`config.mk`:
```
export PLATFORM = ihp-sg13g2
export DESIGN_NAME = bsg_ds_core_arb
export DESIGN_NICKNAME = d
export VERILOG_FILES = /design/src/rtl/bsg_ds_pkg.sv /design/src/rtl/bsg_ds_rr_pick.sv /design/src/rtl/bsg_ds_core_arb.sv
export SDC_FILE = /design/constraint.sdc
export NUM_CORES = 1
export LEC_CHECK = 0
export ABC_AREA = 1
export BUFFER_PORTS_ARGS = -buffer_cell sg13g2_buf_2
export CORE_MARGIN = 20
export CORE_UTILIZATION = 45
export CTS_CLUSTER_SIZE = 8
export DETAILED_ROUTE_END_ITERATION = 6
export PLACE_DENSITY = 0.86
export SETUP_SLACK_MARGIN = 0.4
export SLEW_MARGIN = 30
export SYNTH_ARGS = -nofsm -noshare
export SYNTH_HDL_FRONTEND = slang
export SYNTH_SLANG_ARGS = --single-unit
```
`constraint.sdc`:
```
create_clock -name clk -period 1.54 [get_ports clk]
set_clock_uncertainty 0.15 [all_clocks]
set_input_delay 0.077 -clock clk [delete_from_list [all_inputs] [get_ports clk]]
set_output_delay 0.077 -clock clk [all_outputs]
set_load 0.01 [all_outputs]
```
`src/rtl/bsg_ds_pkg.sv`:
```
// Shared types and defaults for the downstream-to-core arbitration slice.
package bsg_ds_pkg;

  typedef enum logic [0:0] {
    ARB_IDLE  = 1'b0,
    ARB_BURST = 1'b1
  } arb_state_e;

  localparam int DEF_NUM_CH    = 4;
  localparam int DEF_DATA_W    = 32;
  localparam int DEF_BURST_MAX = 4;

  // Channel-id width; never narrower than one bit so a single channel still has a field.
  function automatic int ch_id_w(input int n);
    return (n <= 2) ? 1 : $clog2(n);
  endfunction

endpackage

```
`src/rtl/bsg_ds_rr_pick.sv`:
```
// Combinational find-first-valid, scanning upward from ptr_i with wrap to channel 0.
module bsg_ds_rr_pick
  import bsg_ds_pkg::*;
#(
  parameter int NUM_CH = DEF_NUM_CH,
  parameter int ID_W   = ch_id_w(NUM_CH)
) (
  input  logic [NUM_CH-1:0] req_i,
  input  logic [ID_W-1:0]   ptr_i,
  output logic [NUM_CH-1:0] gnt_onehot_o,
  output logic [ID_W-1:0]   gnt_id_o,
  output logic              any_o
);

  int idx;

  // NOTE: combinational blocks use blocking '=' and assign every output a default
  // first, so no path can leave a value unassigned and infer a latch.
  always_comb begin
    gnt_onehot_o = '0;
    gnt_id_o     = '0;
    any_o        = 1'b0;
    idx          = 0;
    for (int i = 0; i < NUM_CH; i++) begin
      idx = int'(ptr_i) + i;
      if (idx >= NUM_CH) idx = idx - NUM_CH;
      if (!any_o && req_i[idx]) begin
        any_o             = 1'b1;
        gnt_id_o          = ID_W'(idx);
        gnt_onehot_o[idx] = 1'b1;
      end
    end
  end

endmodule

```
`src/rtl/bsg_ds_core_arb.sv`:
```
// Round-robin burst arbiter: moves one word per cycle from a granted downstream
// channel into a registered core-side slot, returning a one-hot yumi upstream.
module bsg_ds_core_arb
  import bsg_ds_pkg::*;
#(
  parameter  int NUM_CH    = DEF_NUM_CH,
  parameter  int DATA_W    = DEF_DATA_W,
  parameter  int BURST_MAX = DEF_BURST_MAX,
  localparam int ID_W      = ch_id_w(NUM_CH)
) (
  input  logic                     clk,
  input  logic                     rst,
  input  logic [NUM_CH-1:0]        ch_valid_i,
  input  logic [NUM_CH*DATA_W-1:0] ch_data_i,
  output logic [NUM_CH-1:0]        ch_yumi_o,
  output logic                     core_valid_o,
  output logic [DATA_W-1:0]        core_data_o,
  output logic [ID_W-1:0]          core_ch_o,
  input  logic                     core_ready_i
);

  localparam int              CNT_W    = $clog2(BURST_MAX + 1);
  localparam logic [CNT_W-1:0] CNT_LAST = CNT_W'(BURST_MAX - 1);
  localparam logic [ID_W-1:0]  PTR_MAX  = ID_W'(NUM_CH - 1);

  arb_state_e          state_q;
  logic [ID_W-1:0]     rr_ptr_q;
  logic [ID_W-1:0]     lock_q;
  logic [CNT_W-1:0]    cnt_q;
  logic                core_valid_q;
  logic [DATA_W-1:0]   core_data_q;
  logic [ID_W-1:0]     core_ch_q;

  logic [NUM_CH-1:0]   pick_onehot;
  logic [ID_W-1:0]     pick_id;
  logic                pick_any;

  logic                slot_free;
  logic                xfer;
  logic [ID_W-1:0]     sel_id;
  logic [NUM_CH-1:0]   sel_onehot;

  bsg_ds_rr_pick #(
    .NUM_CH (NUM_CH),
    .ID_W   (ID_W)
  ) u_pick (
    .req_i        (ch_valid_i),
    .ptr_i        (rr_ptr_q),
    .gnt_onehot_o (pick_onehot),
    .gnt_id_o     (pick_id),
    .any_o        (pick_any)
  );

  // Explicit wrap so non-power-of-two channel counts rotate correctly.
  function automatic logic [ID_W-1:0] ptr_inc(input logic [ID_W-1:0] p);
    return (p == PTR_MAX) ? '0 : p + 1'b1;
  endfunction

  always_comb begin
    slot_free  = !core_valid_q || core_ready_i;
    sel_id     = pick_id;
    sel_onehot = pick_onehot;
    xfer       = 1'b0;
    if (state_q == ARB_IDLE) begin
      xfer = slot_free && pick_any;
    end else begin
      sel_id             = lock_q;
      sel_onehot         = '0;
      sel_onehot[lock_q] = 1'b1;
      xfer               = slot_free && ch_valid_i[lock_q];
    end
    // A yumi during reset would let the upstream buffer drop a word nobody captured.
    if (rst) xfer = 1'b0;
  end

  assign ch_yumi_o = xfer ? sel_onehot : '0;

  // NOTE: all state below uses non-blocking '<=' so every register samples the
  // pre-edge values, independent of statement order.
  always_ff @(posedge clk or posedge rst) begin
    if (rst) begin
      state_q      <= ARB_IDLE;
      rr_ptr_q     <= '0;
      lock_q       <= '0;
      cnt_q        <= '0;
      core_valid_q <= 1'b0;
      core_data_q  <= '0;
      core_ch_q    <= '0;
    end else begin
      if (slot_free) begin
        core_valid_q <= xfer;
        if (xfer) begin
          core_data_q <= ch_data_i[sel_id*DATA_W +: DATA_W];
          core_ch_q   <= sel_id;
        end
      end

      case (state_q)
        ARB_IDLE: begin
          if (xfer) begin
            lock_q <= sel_id;
            cnt_q  <= CNT_W'(1);
            if (BURST_MAX > 1) state_q  <= ARB_BURST;
            else               rr_ptr_q <= ptr_inc(sel_id);
          end
        end
        ARB_BURST: begin
          if (xfer) begin
            cnt_q <= cnt_q + 1'b1;
            if (cnt_q == CNT_LAST) begin
              state_q  <= ARB_IDLE;
              rr_ptr_q <= ptr_inc(lock_q);
            end
          end else if (slot_free) begin
            // Locked channel ran dry: give up the rest of the burst.
            state_q  <= ARB_IDLE;
            rr_ptr_q <= ptr_inc(lock_q);
          end
        end
        default: state_q <= ARB_IDLE;
      endcase
    end
  end

  assign core_valid_o = core_valid_q;
  assign core_data_o  = core_data_q;
  assign core_ch_o    = core_ch_q;

endmodule

```
After elaboration in Yosys (flattened, before gate mapping)
Cells that the tools add are included.
- output and inout port bits: 39
- bits of input ports: 135
- logic and storage cells: 117
- register bits after elaboration: 43
- order comparisons: 14
- bitwise operators: 4
- equal/unequal tests: 5
- add/subtract/negate cells: 9
- muxes and demuxes: 57
- reductions and logical operators: 20
- shift-type cells: 1
- operator list (operator ; number):
    32-bit by 1-bit >= comparator with 1-bit output, second input constant ; 4
    32-bit by 4-bit < comparator with 1-bit output, second input constant ; 4
    32-bit two-way mux ; 4
    128-bit by 8-bit variable part select with 32-bit output ; 1
    32-bit by 4-bit >= comparator with 1-bit output, second input constant ; 3
    32-bit by 4-bit subtractor with 32-bit output, second input constant ; 3
    1-bit two-way mux ; 24
    4-bit two-way mux ; 6
    2-bit two-way mux ; 9
    4-bit OR ; 3
    1-bit binary-select mux with 2-bit select ; 5
    1-bit demux with 2-bit select ; 5
    1-bit logical AND ; 10
    2-bit by 2-bit adder with 3-bit output, second input constant ; 2
    3-bit two-way mux ; 2
    3-bit case mux with 2 select lines ; 1
    2-bit AND reduction ; 3
    1-bit logical NOT ; 4
    2-bit by 1-bit inequality test with 1-bit output, second input constant ; 2
    2-bit by 3-bit subtractor with 4-bit output, second input constant ; 1
    2-bit by 1-bit adder with 3-bit output, second input constant ; 1
    3-bit by 1-bit adder with 3-bit output, second input constant ; 1
    3-bit by 2-bit == test with 1-bit output, second input constant ; 1
    2-bit by 3-bit >= comparator with 1-bit output, second input constant ; 1
    10 further kinds ; 10

Logic depth before layout (Yosys ltp)
Gate-level depths: netlist of the first run.
- depth in word-level cells: 20
- mapped depth: 18
- mapped depth without buffers: 15

Modules after synthesis
From an unflattened synthesis of the first run, not the netlist that was laid out.
- cells, all modules: 530
- area total of the unflattened synthesis: 7103.3 sq um
- modules (own cells, without submodules) (module ; sequential area each (sq um) ; area an instance (sq um) ; cells each ; times used):
    bsg_ds_core_arb ; 2106.5 ; 6254.2 ; 435 ; 1
    bsg_ds_rr_pick ; 0.0 ; 849.1 ; 95 ; 1

Least setup slack after synthesis of the first run
Ideal clock, no wire load.
- path kind: register to register
- start point: register rr_ptr_q[0]
- end point: register core_data_q[11] (netlist: core_data_o[11])
- setup slack: -27 ps
- data required time: 1271 ps
- clock period less this slack: 1567 ps
- cell stages (with the launch flop): 18
- path buffers: 5
- data arrival time: 1298 ps
- setup time: 119 ps
- path through: dfrbpq_1 buf_16 buf_16 xor2_1 nand2_1 nand2_2 nor2_2 nand2_2 nor2_2 nor2_1 nor2b_2 buf_8 inv_4 nor2_2 buf_8 buf_8 nand3_1 nand3_1
- cells in the longest elaborated chain, start to end: 19
- elaborated cells between the ends (all ways): 47
- classes of those cells: 7 x add/sub; 4 x order compare; 1 x shift; 27 x mux; 8 x reduce/logical
- ends and longest elaborated chain (what ; line ; source):
    start: declaration ; bsg_ds_core_arb.sv:27 ; logic [ID_W-1:0] rr_ptr_q;
    start signal: assignment ; bsg_ds_core_arb.sv:104 ; else rr_ptr_q <= ptr_inc(sel_id);
    start signal: assignment ; bsg_ds_core_arb.sv:112 ; rr_ptr_q <= ptr_inc(lock_q);
    start signal: assignment ; bsg_ds_core_arb.sv:117 ; rr_ptr_q <= ptr_inc(lock_q);
    branches (longest 19 deep; another with 32-bit by 4-bit subtractor with 32-bit output) ; - ;
    end signal: assignment ; bsg_ds_core_arb.sv:93 ; core_data_q <= ch_data_i[sel_id*DATA_W +: DATA_W];
    end: declaration ; bsg_ds_core_arb.sv:31 ; logic [DATA_W-1:0] core_data_q;
Parallel ways; which one is timed is not known. The select of a mux whose other input is x is not followed.
A chain may end at the register's enable or synchronous reset.

Worst setup path in the final report of the first run
- start point: register rr_ptr_q[0]
- end point: register core_data_q[15] (netlist: core_data_o[15])
The elaborated chain is that of the path after synthesis.

==> flow_metrics.py, run 1 <==
metrics = {
    "clock_tree": {
        "cts_buffer_depth": 2,
        "cts_root_buf": "buf_4",
        "cts_tree": "done",
        "cts.sinks": 43,
        "cts-buffers-inserted": 9,
        "htree_levels": 3,
        "cts.reportedPaths.clkPinSlew_ps": 50,
        "insertion_delay_ps": 240,
    },
    "worst_setup_path": {
        "crit_arrival_ps": 1800,
        "max_stage_delay_ps": 260,
        "path_cells": "buf_2 > nand2_2 > nand2_2 > nor2_2 > nor2_2 > nand2_2 > nand3_1 > nand3_1 > nand2_2 > buf_16 > buf_2 > nand2b_1 > nand3_1 > nand3_1",
        "critPathBufInv": 3,
        "required_ps": 1490,
        "cp_max_fo": 8,
        "crit_slowest_cell": "dfrbpq_2",
        "worstReg2RegStart": "rr_ptr_q[0]$_DFFE_PP0P_",
        "crit_path_start": "rr_ptr_q[0]$_DFFE_PP0P_",
        "start_kind": "flop",
        "crit_type": "reg -> reg",
        "crit_family": "simple AND/OR/NAND/NOR gates",
        "regToRegSetupSlack_ps": -310,
        "end_kind": "flop",
    },
    "global_route": {
        "antenna_found_initial": 0,
        "grt_overflow": 0,
        "grt_max_degree": 9,
        "grt_pass1_vias": 5046,
        "grt_pass1_wl_um": 37250,
        "grt.total_usage_pct": 12.99,
    },
    "detailed_routing": {
        "dr.pass1.iters": 5,
        "drt_iter0_drc": 525,
        "drcViolationCount": 0,
        "antenna_left": 0,
        "num_vias": 5305,
        "wl_per_cell_um": 29.09,
        "via_per_inst": 6.049,
        "wl_um": 25520,
    },
    "placed_design": {
        "numPortBuffers": 173,
        "gp_congestion": 0.6317,
        "place_hpwl_um": 15230,
    },
    "logic_synthesis": {
        "syn_nets": 663,
        "seq_area_frac_synth_pct": 33.05,
        "synth_seq_cells": 43,
        "ys_types": 27,
        "synthesis.area_um2": 6374,
        "postSynthAreaPerCell_um2": 12.07,
        "synth_ff_type": "dfrbpq_1",
        "yosysWarnings": 1,
        "syn-instance-count": 528,
    },
    "timing": {
        "hold_violations": 0,
        "drv_fanout": 0,
        "max_freq_ghz": 0.5405,
        "worstMarginPinSlew_ps": 250.4,
        "finalCriticalPeriod_ps": 1850,
        "drv_slew": 0,
        "setup_tns_ps": -9775,
        "slew_headroom_pct": 90.01,
        "rsz0062_at_grt": "true",
        "finalSetupViolations": 46,
        "layout_setup_ws_ps": -310.2,
        "period_share_pct": 120.1,
    },
    "final_layout": {
        "nNetsFinal": 1009,
        "drive_gt1_share_pct": 35.69,
        "fillers": 501,
        "n_antenna_cell": 0,
        "syn2layout_area_growth_pct": 68.29,
        "post-route-util_pct": 79.78,
    },
    "power": {
        "p_per_area_nw_per_um2": 961.5,
        "ir_worst_vdd_mv": 18.92,
        "total_leakage_power_uw": 0.2955,
    },
    "floorplan": {
        "dieArea_um2": 25290,
        "coreArea_um2": 13440,
        "fp-row-count": 30,
        "start_util_pct": 47.41,
        "n_tap_cell": 0,
        "io_pins": 174,
        "dieWidth_um": 159.0,
        "die_y_um": 159.0,
    },
    "hold_path": {
        "min_from": "ch_data_i[55]",
        "hp-class": "in -> reg",
    },
    "outcome": {
        "status": "finished, violations left",
        "violations": "setup timing",
    },
    "flow_run": {
        "cap_viol_max_count": 0,
    },
}
## cell type report
type / instances / area [um2] / area share (%)
timing repair buffer: 368 / 4512 / 42.07
multi-input combinational: 394 / 3554 / 33.14
sequential: 43 / 2110 / 19.67
inverter: 58 / 391.9 / 3.654
clock buffer: 9 / 130.6 / 1.218
clock inverter: 5 / 27.22 / 0.2537
## cells in the mapped netlist (3+ instances only)
cell      number  area share [%]
a221oi_1       3            0.68
nand2b_1      88              13
inv_1         53             4.5
buf_4         10             2.3
nand2_2        7             1.2
buf_2          5            0.71
nor2_2         7             1.2
nand3_1      115              16
buf_1          9             1.0
nand2_1      117              13
o21ai_1        9             1.3
nor3_1        10             1.4
nor2_1        17             1.9
a21oi_1        9             1.3
dfrbpq_1      43              33
buf_8          7             2.6
## placed cells by master (no fill, tap or decap)
master	n
a21o_1	2
a21oi_1	7
a21oi_2	2
a221oi_1	3
a22oi_1	2
and2_1	2
buf_1	54
buf_16	8
buf_2	200
buf_4	12
buf_8	30
dfrbpq_1	41
dfrbpq_2	2
dlygate4sd3_1	73
inv_1	54
inv_16	1
inv_2	5
inv_8	3
nand2_1	95
nand2_2	29
nand2b_1	88
nand3_1	115
nand4_1	2
nor2_1	9
nor2_2	15
nor2b_2	2
nor3_1	6
nor3_2	4
o21ai_1	9
xnor2_1	1
xor2_1	1
## final timing paths
path | end | depth (start not counted)
max in group asynchronous | core_data_o[25]$_DFFE_PP0P_ | 5
worst max register to register | core_data_o[15]$_DFFE_PP0P_ | 14
worst max-delay path | core_data_o[15]$_DFFE_PP0P_ | 14
min in group asynchronous | lock_q[1]$_DFFE_PP0P_ | 3
worst min register to register | core_data_o[17]$_DFFE_PP0P_ | 2
worst min-delay path | core_data_o[23]$_DFFE_PP0P_ | 6
## flip-flops by register name (all words and copies together), names as in the netlist
name / flops
core_ch_o: 2
core_data_o: 32
cnt_q: 3
core_valid_o: 1
rr_ptr_q: 2
lock_q: 2
state_q: 1
## through the flow
step | setup WS (ps) | power (uW) | hold slack (ps) | instances | cell area (um2)
floorplan | -14.14 | 6107 | 70.82 | 528 | 6537
global placement | -179.8 | 7568 | 125.7 | 762 | 8473
detailed placement | -290.1 | 7729 | 128.3 | 763 | 8481
CTS | -180.9 | 9594 | 0.7919 | 870 | 10590
global route | -457.2 | 10860 | 10.59 | 877 | 10730
finish | -310.2 | 10310 | 24.11 | 877 | 10730
## logic make-up (layout without fill, tap and decap cells)
logic type	Yosys count	after routing	share of synthesized area (%)
and+or+nand+nor	367	367	48.99
buffers and inverters	91	440	13.52
DFF	43	43	33.05
AOI/OAI and AO/OA	25	25	3.984
xor gates and xnor gates	2	2	0.4555
## worst min-delay path: cells and delay by family
kind | cells | cell delay (ps)
simple gates | 5 | 240
buf+inv | 1 | 60
## timing repair
action                     4_1_cts  5_1_grt
setup buffers                   20        7
pin swaps                       31        8
setup endpoints to repair       47       47
resized for setup               78       13
hold endpoints to repair        23        0
hold buffers                    73        0
## power by group
| group | switching (uW) | internal, uW |
|---|---|---|
| combinational | 3510 | 3720 |
| sequential | 249 | 2320 |
| clock | 289 | 225 |
## routing by layer
layer / wire length, um / vias to the layer above / global-route usage, %
Metal2: 12540 / 2451 / 34.77
Metal1: - / 2407 / -
Metal4: 2751 / 4 / 1.566
Metal5: 52 / - / 0.09649
Metal3: 10180 / 443 / 17.77
Note: power is estimated with default switching activity, not from simulation.
==> run 2, diff against run 1 <==
--- a/config.mk
+++ b/config.mk
@@ -9,8 +9,9 @@
 export BUFFER_PORTS_ARGS = -buffer_cell sg13g2_buf_2
 export CORE_MARGIN = 20
-export CORE_UTILIZATION = 45
+export CORE_UTILIZATION = 38
 export CTS_CLUSTER_SIZE = 8
 export DETAILED_ROUTE_END_ITERATION = 6
-export PLACE_DENSITY = 0.86
+export PLACE_DENSITY = 0.75
+export REMOVE_ABC_BUFFERS = 1
 export SETUP_SLACK_MARGIN = 0.4
 export SLEW_MARGIN = 30
--- a/constraint.sdc
+++ b/constraint.sdc
@@ -3,3 +3,3 @@
 set_input_delay 0.077 -clock clk [delete_from_list [all_inputs] [get_ports clk]]
 set_output_delay 0.077 -clock clk [all_outputs]
-set_load 0.01 [all_outputs]
+set_load 0.1 [all_outputs]
==> flow_metrics.py, run 2 (synthesis results as in run 1) <==
metrics = {
    "timing": {
        "max_freq_ghz": 0.5323,
        "drv_fanout": 0,
        "finalCriticalPeriod_ps": 1879,
        "drv_slew": 0,
        "worstMarginPinSlew_ps": 242.6,
        "holdWs_ps": -46.52,
        "slew_headroom_pct": 90.33,
        "hold_violations": 1,
        "finalSetupViolations": 43,
        "period_share_pct": 122.0,
        "rsz0062_at_grt": "true",
        "layout_setup_ws_ps": -338.7,
        "setup_tns_ps": -10260,
    },
    "global_route": {
        "grt_pass1_wl_um": 34970,
        "use_metal2_pct": 30.59,
        "grt_overflow": 0,
        "grt.total_usage_pct": 10.95,
        "busiest_layer": "Metal2",
        "metal3_usage_pct": 13.82,
        "grt_pass1_vias": 4926,
        "antenna_found_initial": 0,
        "grt_use_metal4_pct": 1.766,
        "grt_max_degree": 9,
    },
    "clock_tree": {
        "cts.sinks": 43,
        "cts_root_buf": "buf_4",
        "cts.reportedPaths.clkPinSlew_ps": 50,
        "cts_buffer_depth": 2,
        "insertion_delay_ps": 230,
        "cts_hold_buf": 72,
        "cts-buffers-inserted": 9,
        "cts_tree": "done",
        "htree_levels": 3,
    },
    "power": {
        "ir_worst_vdd_mv": 18.75,
        "power_frac_clock_pct": 4.1,
        "seqPwrFrac_pct": 21.4,
        "finalPower_uw": 11970,
        "netSwitchingFraction_pct": 45.12,
        "power.net_switching_uw": 5399,
        "total_leakage_power_uw": 0.4353,
        "pwr-share-comb_pct": 74.5,
        "p_per_area_nw_per_um2": 1085,
        "p_int_uw": 6567,
    },
    "worst_setup_path": {
        "end_kind": "flop",
        "reg2reg_depth": 16,
        "crit_type": "reg -> reg",
        "start_kind": "flop",
        "crit_arrival_ps": 1840,
        "worstReg2RegEnd": "core_data_o[28]$_DFFE_PP0P_",
        "cp_max_fo": 8,
        "worstReg2RegStart": "rr_ptr_q[0]$_DFFE_PP0P_",
        "regToRegSetupSlack_ps": -340,
        "required_ps": 1500,
    },
    "floorplan": {
        "coreArea_um2": 16110,
        "start_util_pct": 39.57,
        "dieArea_um2": 28740,
        "io_pins": 174,
        "n_tap_cell": 0,
        "dieWidth_um": 169.5,
        "die_y_um": 169.5,
        "fp-row-count": 33,
    },
    "final_layout": {
        "final_cell_mix": "buf_2 (192), nand3_1 (115), nand2_1 (101)",
        "largest_reg_flops": 32,
        "mostFrequentLayoutCell": "buf_2",
        "fin_cells": 893,
        "syn2layout_area_growth_pct": 73.10,
        "drive_gt1_share_pct": 34.60,
        "n_antenna_cell": 0,
        "nNetsFinal": 1025,
    },
    "detailed_routing": {
        "via_per_inst": 5.718,
        "num_vias": 5106,
        "drcViolationCount": 0,
        "wl_per_cell_um": 27.20,
        "dr.pass1.iters": 4,
        "antenna_left": 0,
        "drt_iter0_drc": 275,
        "wl_um": 24290,
    },
    "outcome": {
        "violations": "hold timing, setup timing",
        "status": "finished, violations left",
    },
    "hold_path": {
        "hp-class": "in -> reg",
        "holdPathEnd": "core_valid_o$_DFFE_PP0P_",
        "min_from": "core_ready_i",
        "min_path_cells": 3,
    },
    "placed_design": {
        "dp_slack_ps": -216.7,
        "placed_cells": 773,
        "numPortBuffers": 173,
        "place_hpwl_um": 15970,
        "gp_congestion": 0.5976,
    },
    "flow_run": {
        "cap_viol_max_count": 0,
    },
}
[run 2: cell type report]
cell class	instances	area, um2
Clock buffer	9	130.6
Clock inverter	5	27.22
Fill cell	762	5073
Inverter	58	381.0
Multi-Input combinational cell	394	3538
Sequential cell	43	2112
Timing Repair Buffer	384	4844
[run 2: how the worst max path moves through the flow]
stage                       startpoint  slack (ps)                           to
5_1_grt        rr_ptr_q[0]$_DFFE_PP0P_        -450                 ch_yumi_o[0]
6_report       rr_ptr_q[0]$_DFFE_PP0P_        -340  core_data_o[28]$_DFFE_PP0P_
3_3_place_gp   rr_ptr_q[0]$_DFFE_PP0P_        -110  core_data_o[18]$_DFFE_PP0P_
2_1_floorplan  rr_ptr_q[0]$_DFFE_PP0P_       -1160  core_data_o[11]$_DFFE_PP0P_
4_1_cts        rr_ptr_q[0]$_DFFE_PP0P_        -260                 ch_yumi_o[2]
3_5_place_dp   rr_ptr_q[0]$_DFFE_PP0P_        -220   core_data_o[1]$_DFFE_PP0P_
[run 2: critical path, cell delays in order, from the launching register on]
cell and delay, ps:
dfrbpq_2 220, buf_8 90, xnor2_1 140, nor2_1 110, nor2_2 90, nand2_2 80
buf_1 80, nand3_1 40, nand3_1 120, nand2_2 90, buf_8 100, buf_16 80
inv_16 40, buf_16 70, nand2b_1 50, nand3_1 120, nand3_1 80
[run 2: metrics by stage]
stage / utilization, % / area, um2
floorplan: - / 5862
CTS: 66.33 / 10680
global placement: 53.75 / 8657
finish: 68.50 / 11030
global route: 68.50 / 11030
detailed placement: 53.75 / 8657
[run 2: power groups by stage]
stage / Sequential (uW) / Clock [uW] / Combinational, uW
final: 2560 / 494 / 8910
after global routing: 2600 / 539 / 9440
after CTS: 2540 / 493 / 8260
after detailed placement: 2560 / 0 / 6800
after global placement: 2540 / 0 / 6650
after floorplan: 4010 / 0 / 2660
[run 2: routing by layer]
metal	part of all wire, %	routed length, um	vias to the layer above
Metal4	11	2655	0
Metal5	0	0	-
Metal1	-	-	2442
Metal3	36	8663	356
Metal2	53	12970	2308
[run 2: what timing repair did]
action	CTS	global route
pin swaps	27	16
resized for setup	62	41
setup endpoints to repair	47	47
setup buffers	22	12
hold endpoints to repair	19	1
==> run 3, diff against run 2 <==
- ABC_AREA: 1 -> default
- PLACE_DENSITY: 0.75 -> 0.78
==> flow_metrics.py, run 3 <==
metrics = {
    "outcome": {
        "status": "finished, violations left",
        "violations": "hold timing, setup timing",
    },
    "logic_synthesis": {
        "synthesis.area_um2": 5333,
        "synth_ff_type": "dfrbpq_1",
        "seq_area_frac_synth_pct": 39.50,
        "synth.most_common_cell": "dfrbpq_1",
        "synth.largest_area_cell": "dfrbpq_1",
        "synth_seq_cells": 43,
        "syn-instance-count": 220,
        "yosysWarnings": 1,
        "synthTopCellsByArea": "dfrbpq_1 (40%), mux4_1 (24%), mux2_1 (12%)",
        "ys_types": 30,
        "netlist_top_cells_count": "dfrbpq_1 (43), mux2_1 (35), mux4_1 (33)",
        "netlist.area_leader.share_pct": 39.50,
        "postSynthAreaPerCell_um2": 24.24,
    },
    "worst_setup_path": {
        "reg2reg_depth": 14,
        "crit_type": "reg -> reg",
        "regToRegSetupSlack_ps": -5,
        "crit_slowest_cell": "dfrbpq_2",
        "critPathBufInv": 10,
        "worstReg2RegEnd": "lock_q[0]$_DFFE_PP0P_",
        "cp_max_fo": 4,
        "crit_path_start": "rr_ptr_q[0]$_DFFE_PP0P_",
        "max_stage_delay_ps": 200,
        "start_kind": "flop",
        "worstReg2RegStart": "rr_ptr_q[0]$_DFFE_PP0P_",
        "path_cells": "nand2b_2 > o21ai_1 > a221oi_1 > buf_1 > buf_1 > buf_1 > buf_1 > buf_1 > buf_2 > buf_1 > buf_1 > buf_1 > buf_1 > mux2_2",
        "end_kind": "flop",
        "path_common_cell": "buf_1",
        "required_ps": 1500,
        "crit_family": "buffers and inverters",
        "crit_arrival_ps": 1510,
    },
    "hold_path": {
        "hp-class": "in -> reg",
        "min_from": "rst",
        "min_path_cells": 4,
        "holdPathEnd": "cnt_q[2]$_DFFE_PP0P_",
    },
    "timing": {
        "finalSetupViolations": 1,
        "holdWs_ps": -10.70,
        "slew_headroom_pct": 90.98,
        "max_freq_ghz": 0.6473,
        "drv_slew": 0,
        "worstMarginPinSlew_ps": 226.2,
        "finalCriticalPeriod_ps": 1545,
        "period_share_pct": 100.3,
        "rsz0062_at_grt": "true",
        "hold_violations": 1,
        "setup_tns_ps": -4.969,
        "drv_fanout": 0,
        "layout_setup_ws_ps": -4.969,
    },
    "clock_tree": {
        "cts_buffer_depth": 2,
        "cts.sinks": 43,
        "htree_levels": 3,
        "cts_root_buf": "buf_4",
        "cts-buffers-inserted": 9,
        "cts_tree": "done",
        "cts.reportedPaths.clkPinSlew_ps": 50,
        "insertion_delay_ps": 230,
    },
    "floorplan": {
        "start_util_pct": 39.82,
        "io_pins": 174,
        "coreArea_um2": 13390,
        "n_tap_cell": 0,
        "fp-row-count": 30,
        "dieWidth_um": 158.5,
        "die_y_um": 158.5,
        "dieArea_um2": 25110,
    },
    "final_layout": {
        "nNetsFinal": 586,
        "fillers": 675,
        "final_cell_mix": "buf_2 (178), dfrbpq_1 (40), mux2_1 (35)",
        "mostFrequentLayoutCell": "buf_2",
        "largest_reg_flops": 32,
        "drive_gt1_share_pct": 51.98,
        "postLayoutCellArea_um2": 7894,
        "final-seq-area_um2": 2112,
        "fin_cells": 454,
        "multi_input_area_um2": 2702,
        "syn2layout_area_growth_pct": 48.04,
        "n_antenna_cell": 0,
    },
    "detailed_routing": {
        "wl_metal3_um": 6017,
        "via_per_inst": 5.742,
        "drt_iter0_drc": 194,
        "wl_per_cell_um": 32.22,
        "wl_metal2_um": 8240,
        "num_vias": 2607,
        "drcViolationCount": 0,
        "antenna_left": 0,
        "wl_metal4_um": 372,
        "wl_um": 14630,
        "dr.pass1.iters": 4,
    },
    "power": {
        "p_per_area_nw_per_um2": 1108,
        "total_leakage_power_uw": 0.4216,
        "ir_worst_vdd_mv": 12.27,
    },
    "placed_design": {
        "place_hpwl_um": 12140,
        "place_area_um2": 7076,
        "dp_slack_ps": -24.98,
        "gp_congestion": 0.6409,
        "placed_cells": 419,
        "numPortBuffers": 173,
    },
    "global_route": {
        "grt_max_degree": 9,
        "grt.total_usage_pct": 7.632,
        "antenna_found_initial": 0,
        "grt_pass1_wl_um": 21140,
        "grt_overflow": 0,
        "grt_pass1_vias": 2746,
    },
    "flow_run": {
        "cap_viol_max_count": 0,
    },
}
## run 3: power by group
part           switching, uW  internal [uW]
Sequential               217           2280
Clock                    254            225
Combinational           2930           2840
## run 3: cell families (layout without fill, tap and decap cells)
kind of cell	after synthesis	after routing	share of synthesized area, %
multiplexers	70	70	36.24
buffers and inverters	29	263	10.45
AO/OA/AOI/OAI	31	31	5.680
flip-flops	43	43	39.50
XOR/XNOR	1	1	0.2722
AND/OR/NAND/NOR	46	46	7.860
## run 3: worst max-delay path by stage
stage                                       end  slack, ps  depth (start not counted)
global route              lock_q[0]$_DFFE_PP0P_        -90                         14
global placement    core_data_o[18]$_DFFE_PP0P_         60                          8
detailed placement         cnt_q[2]$_DFFE_PP0P_        -20                         10
CTS                  core_data_o[1]$_DFFE_PP0P_         20                          8
floorplan                          ch_yumi_o[0]      -1780                          4
finish                    lock_q[0]$_DFFE_PP0P_         -5                         14
## run 3: cell type report
cell class              count  area share, %
repair buffers            239          36.24
multi-input cells         148          34.22
flip-flops and latches     43          26.75
clock buffers               9          1.655
inverters                  10         0.7814
clock inverters             5         0.3447
## run 3: routing by layer
metal	up-vias	share of wire (%)	track usage (%)
Metal5	-	0	0
Metal4	0	2.5	0
Metal3	50	41	11.11
Metal2	1186	56	20.58
Metal1	1371	-	-
## run 3: worst min-delay path, stage by stage
cell	delay, ps
buf_2	60
nor2_1	60
nand3_1	60
o21ai_1	60
## run 3: per-stage QoR
stage               utilization, %  total power [uW]
global placement             52.79              7507
floorplan                        -              6395
detailed placement           52.85              7607
global route                 58.96              9075
CTS                          56.65              8391
finish                       58.96              8746
## run 3: timing repair
action | CTS | global route
pin swaps | 4 | 2
gates resized for setup | 28 | 21
setup buffers | 18 | 3
hold endpoints to repair | 3 | 0
setup endpoints to repair | 46 | 47
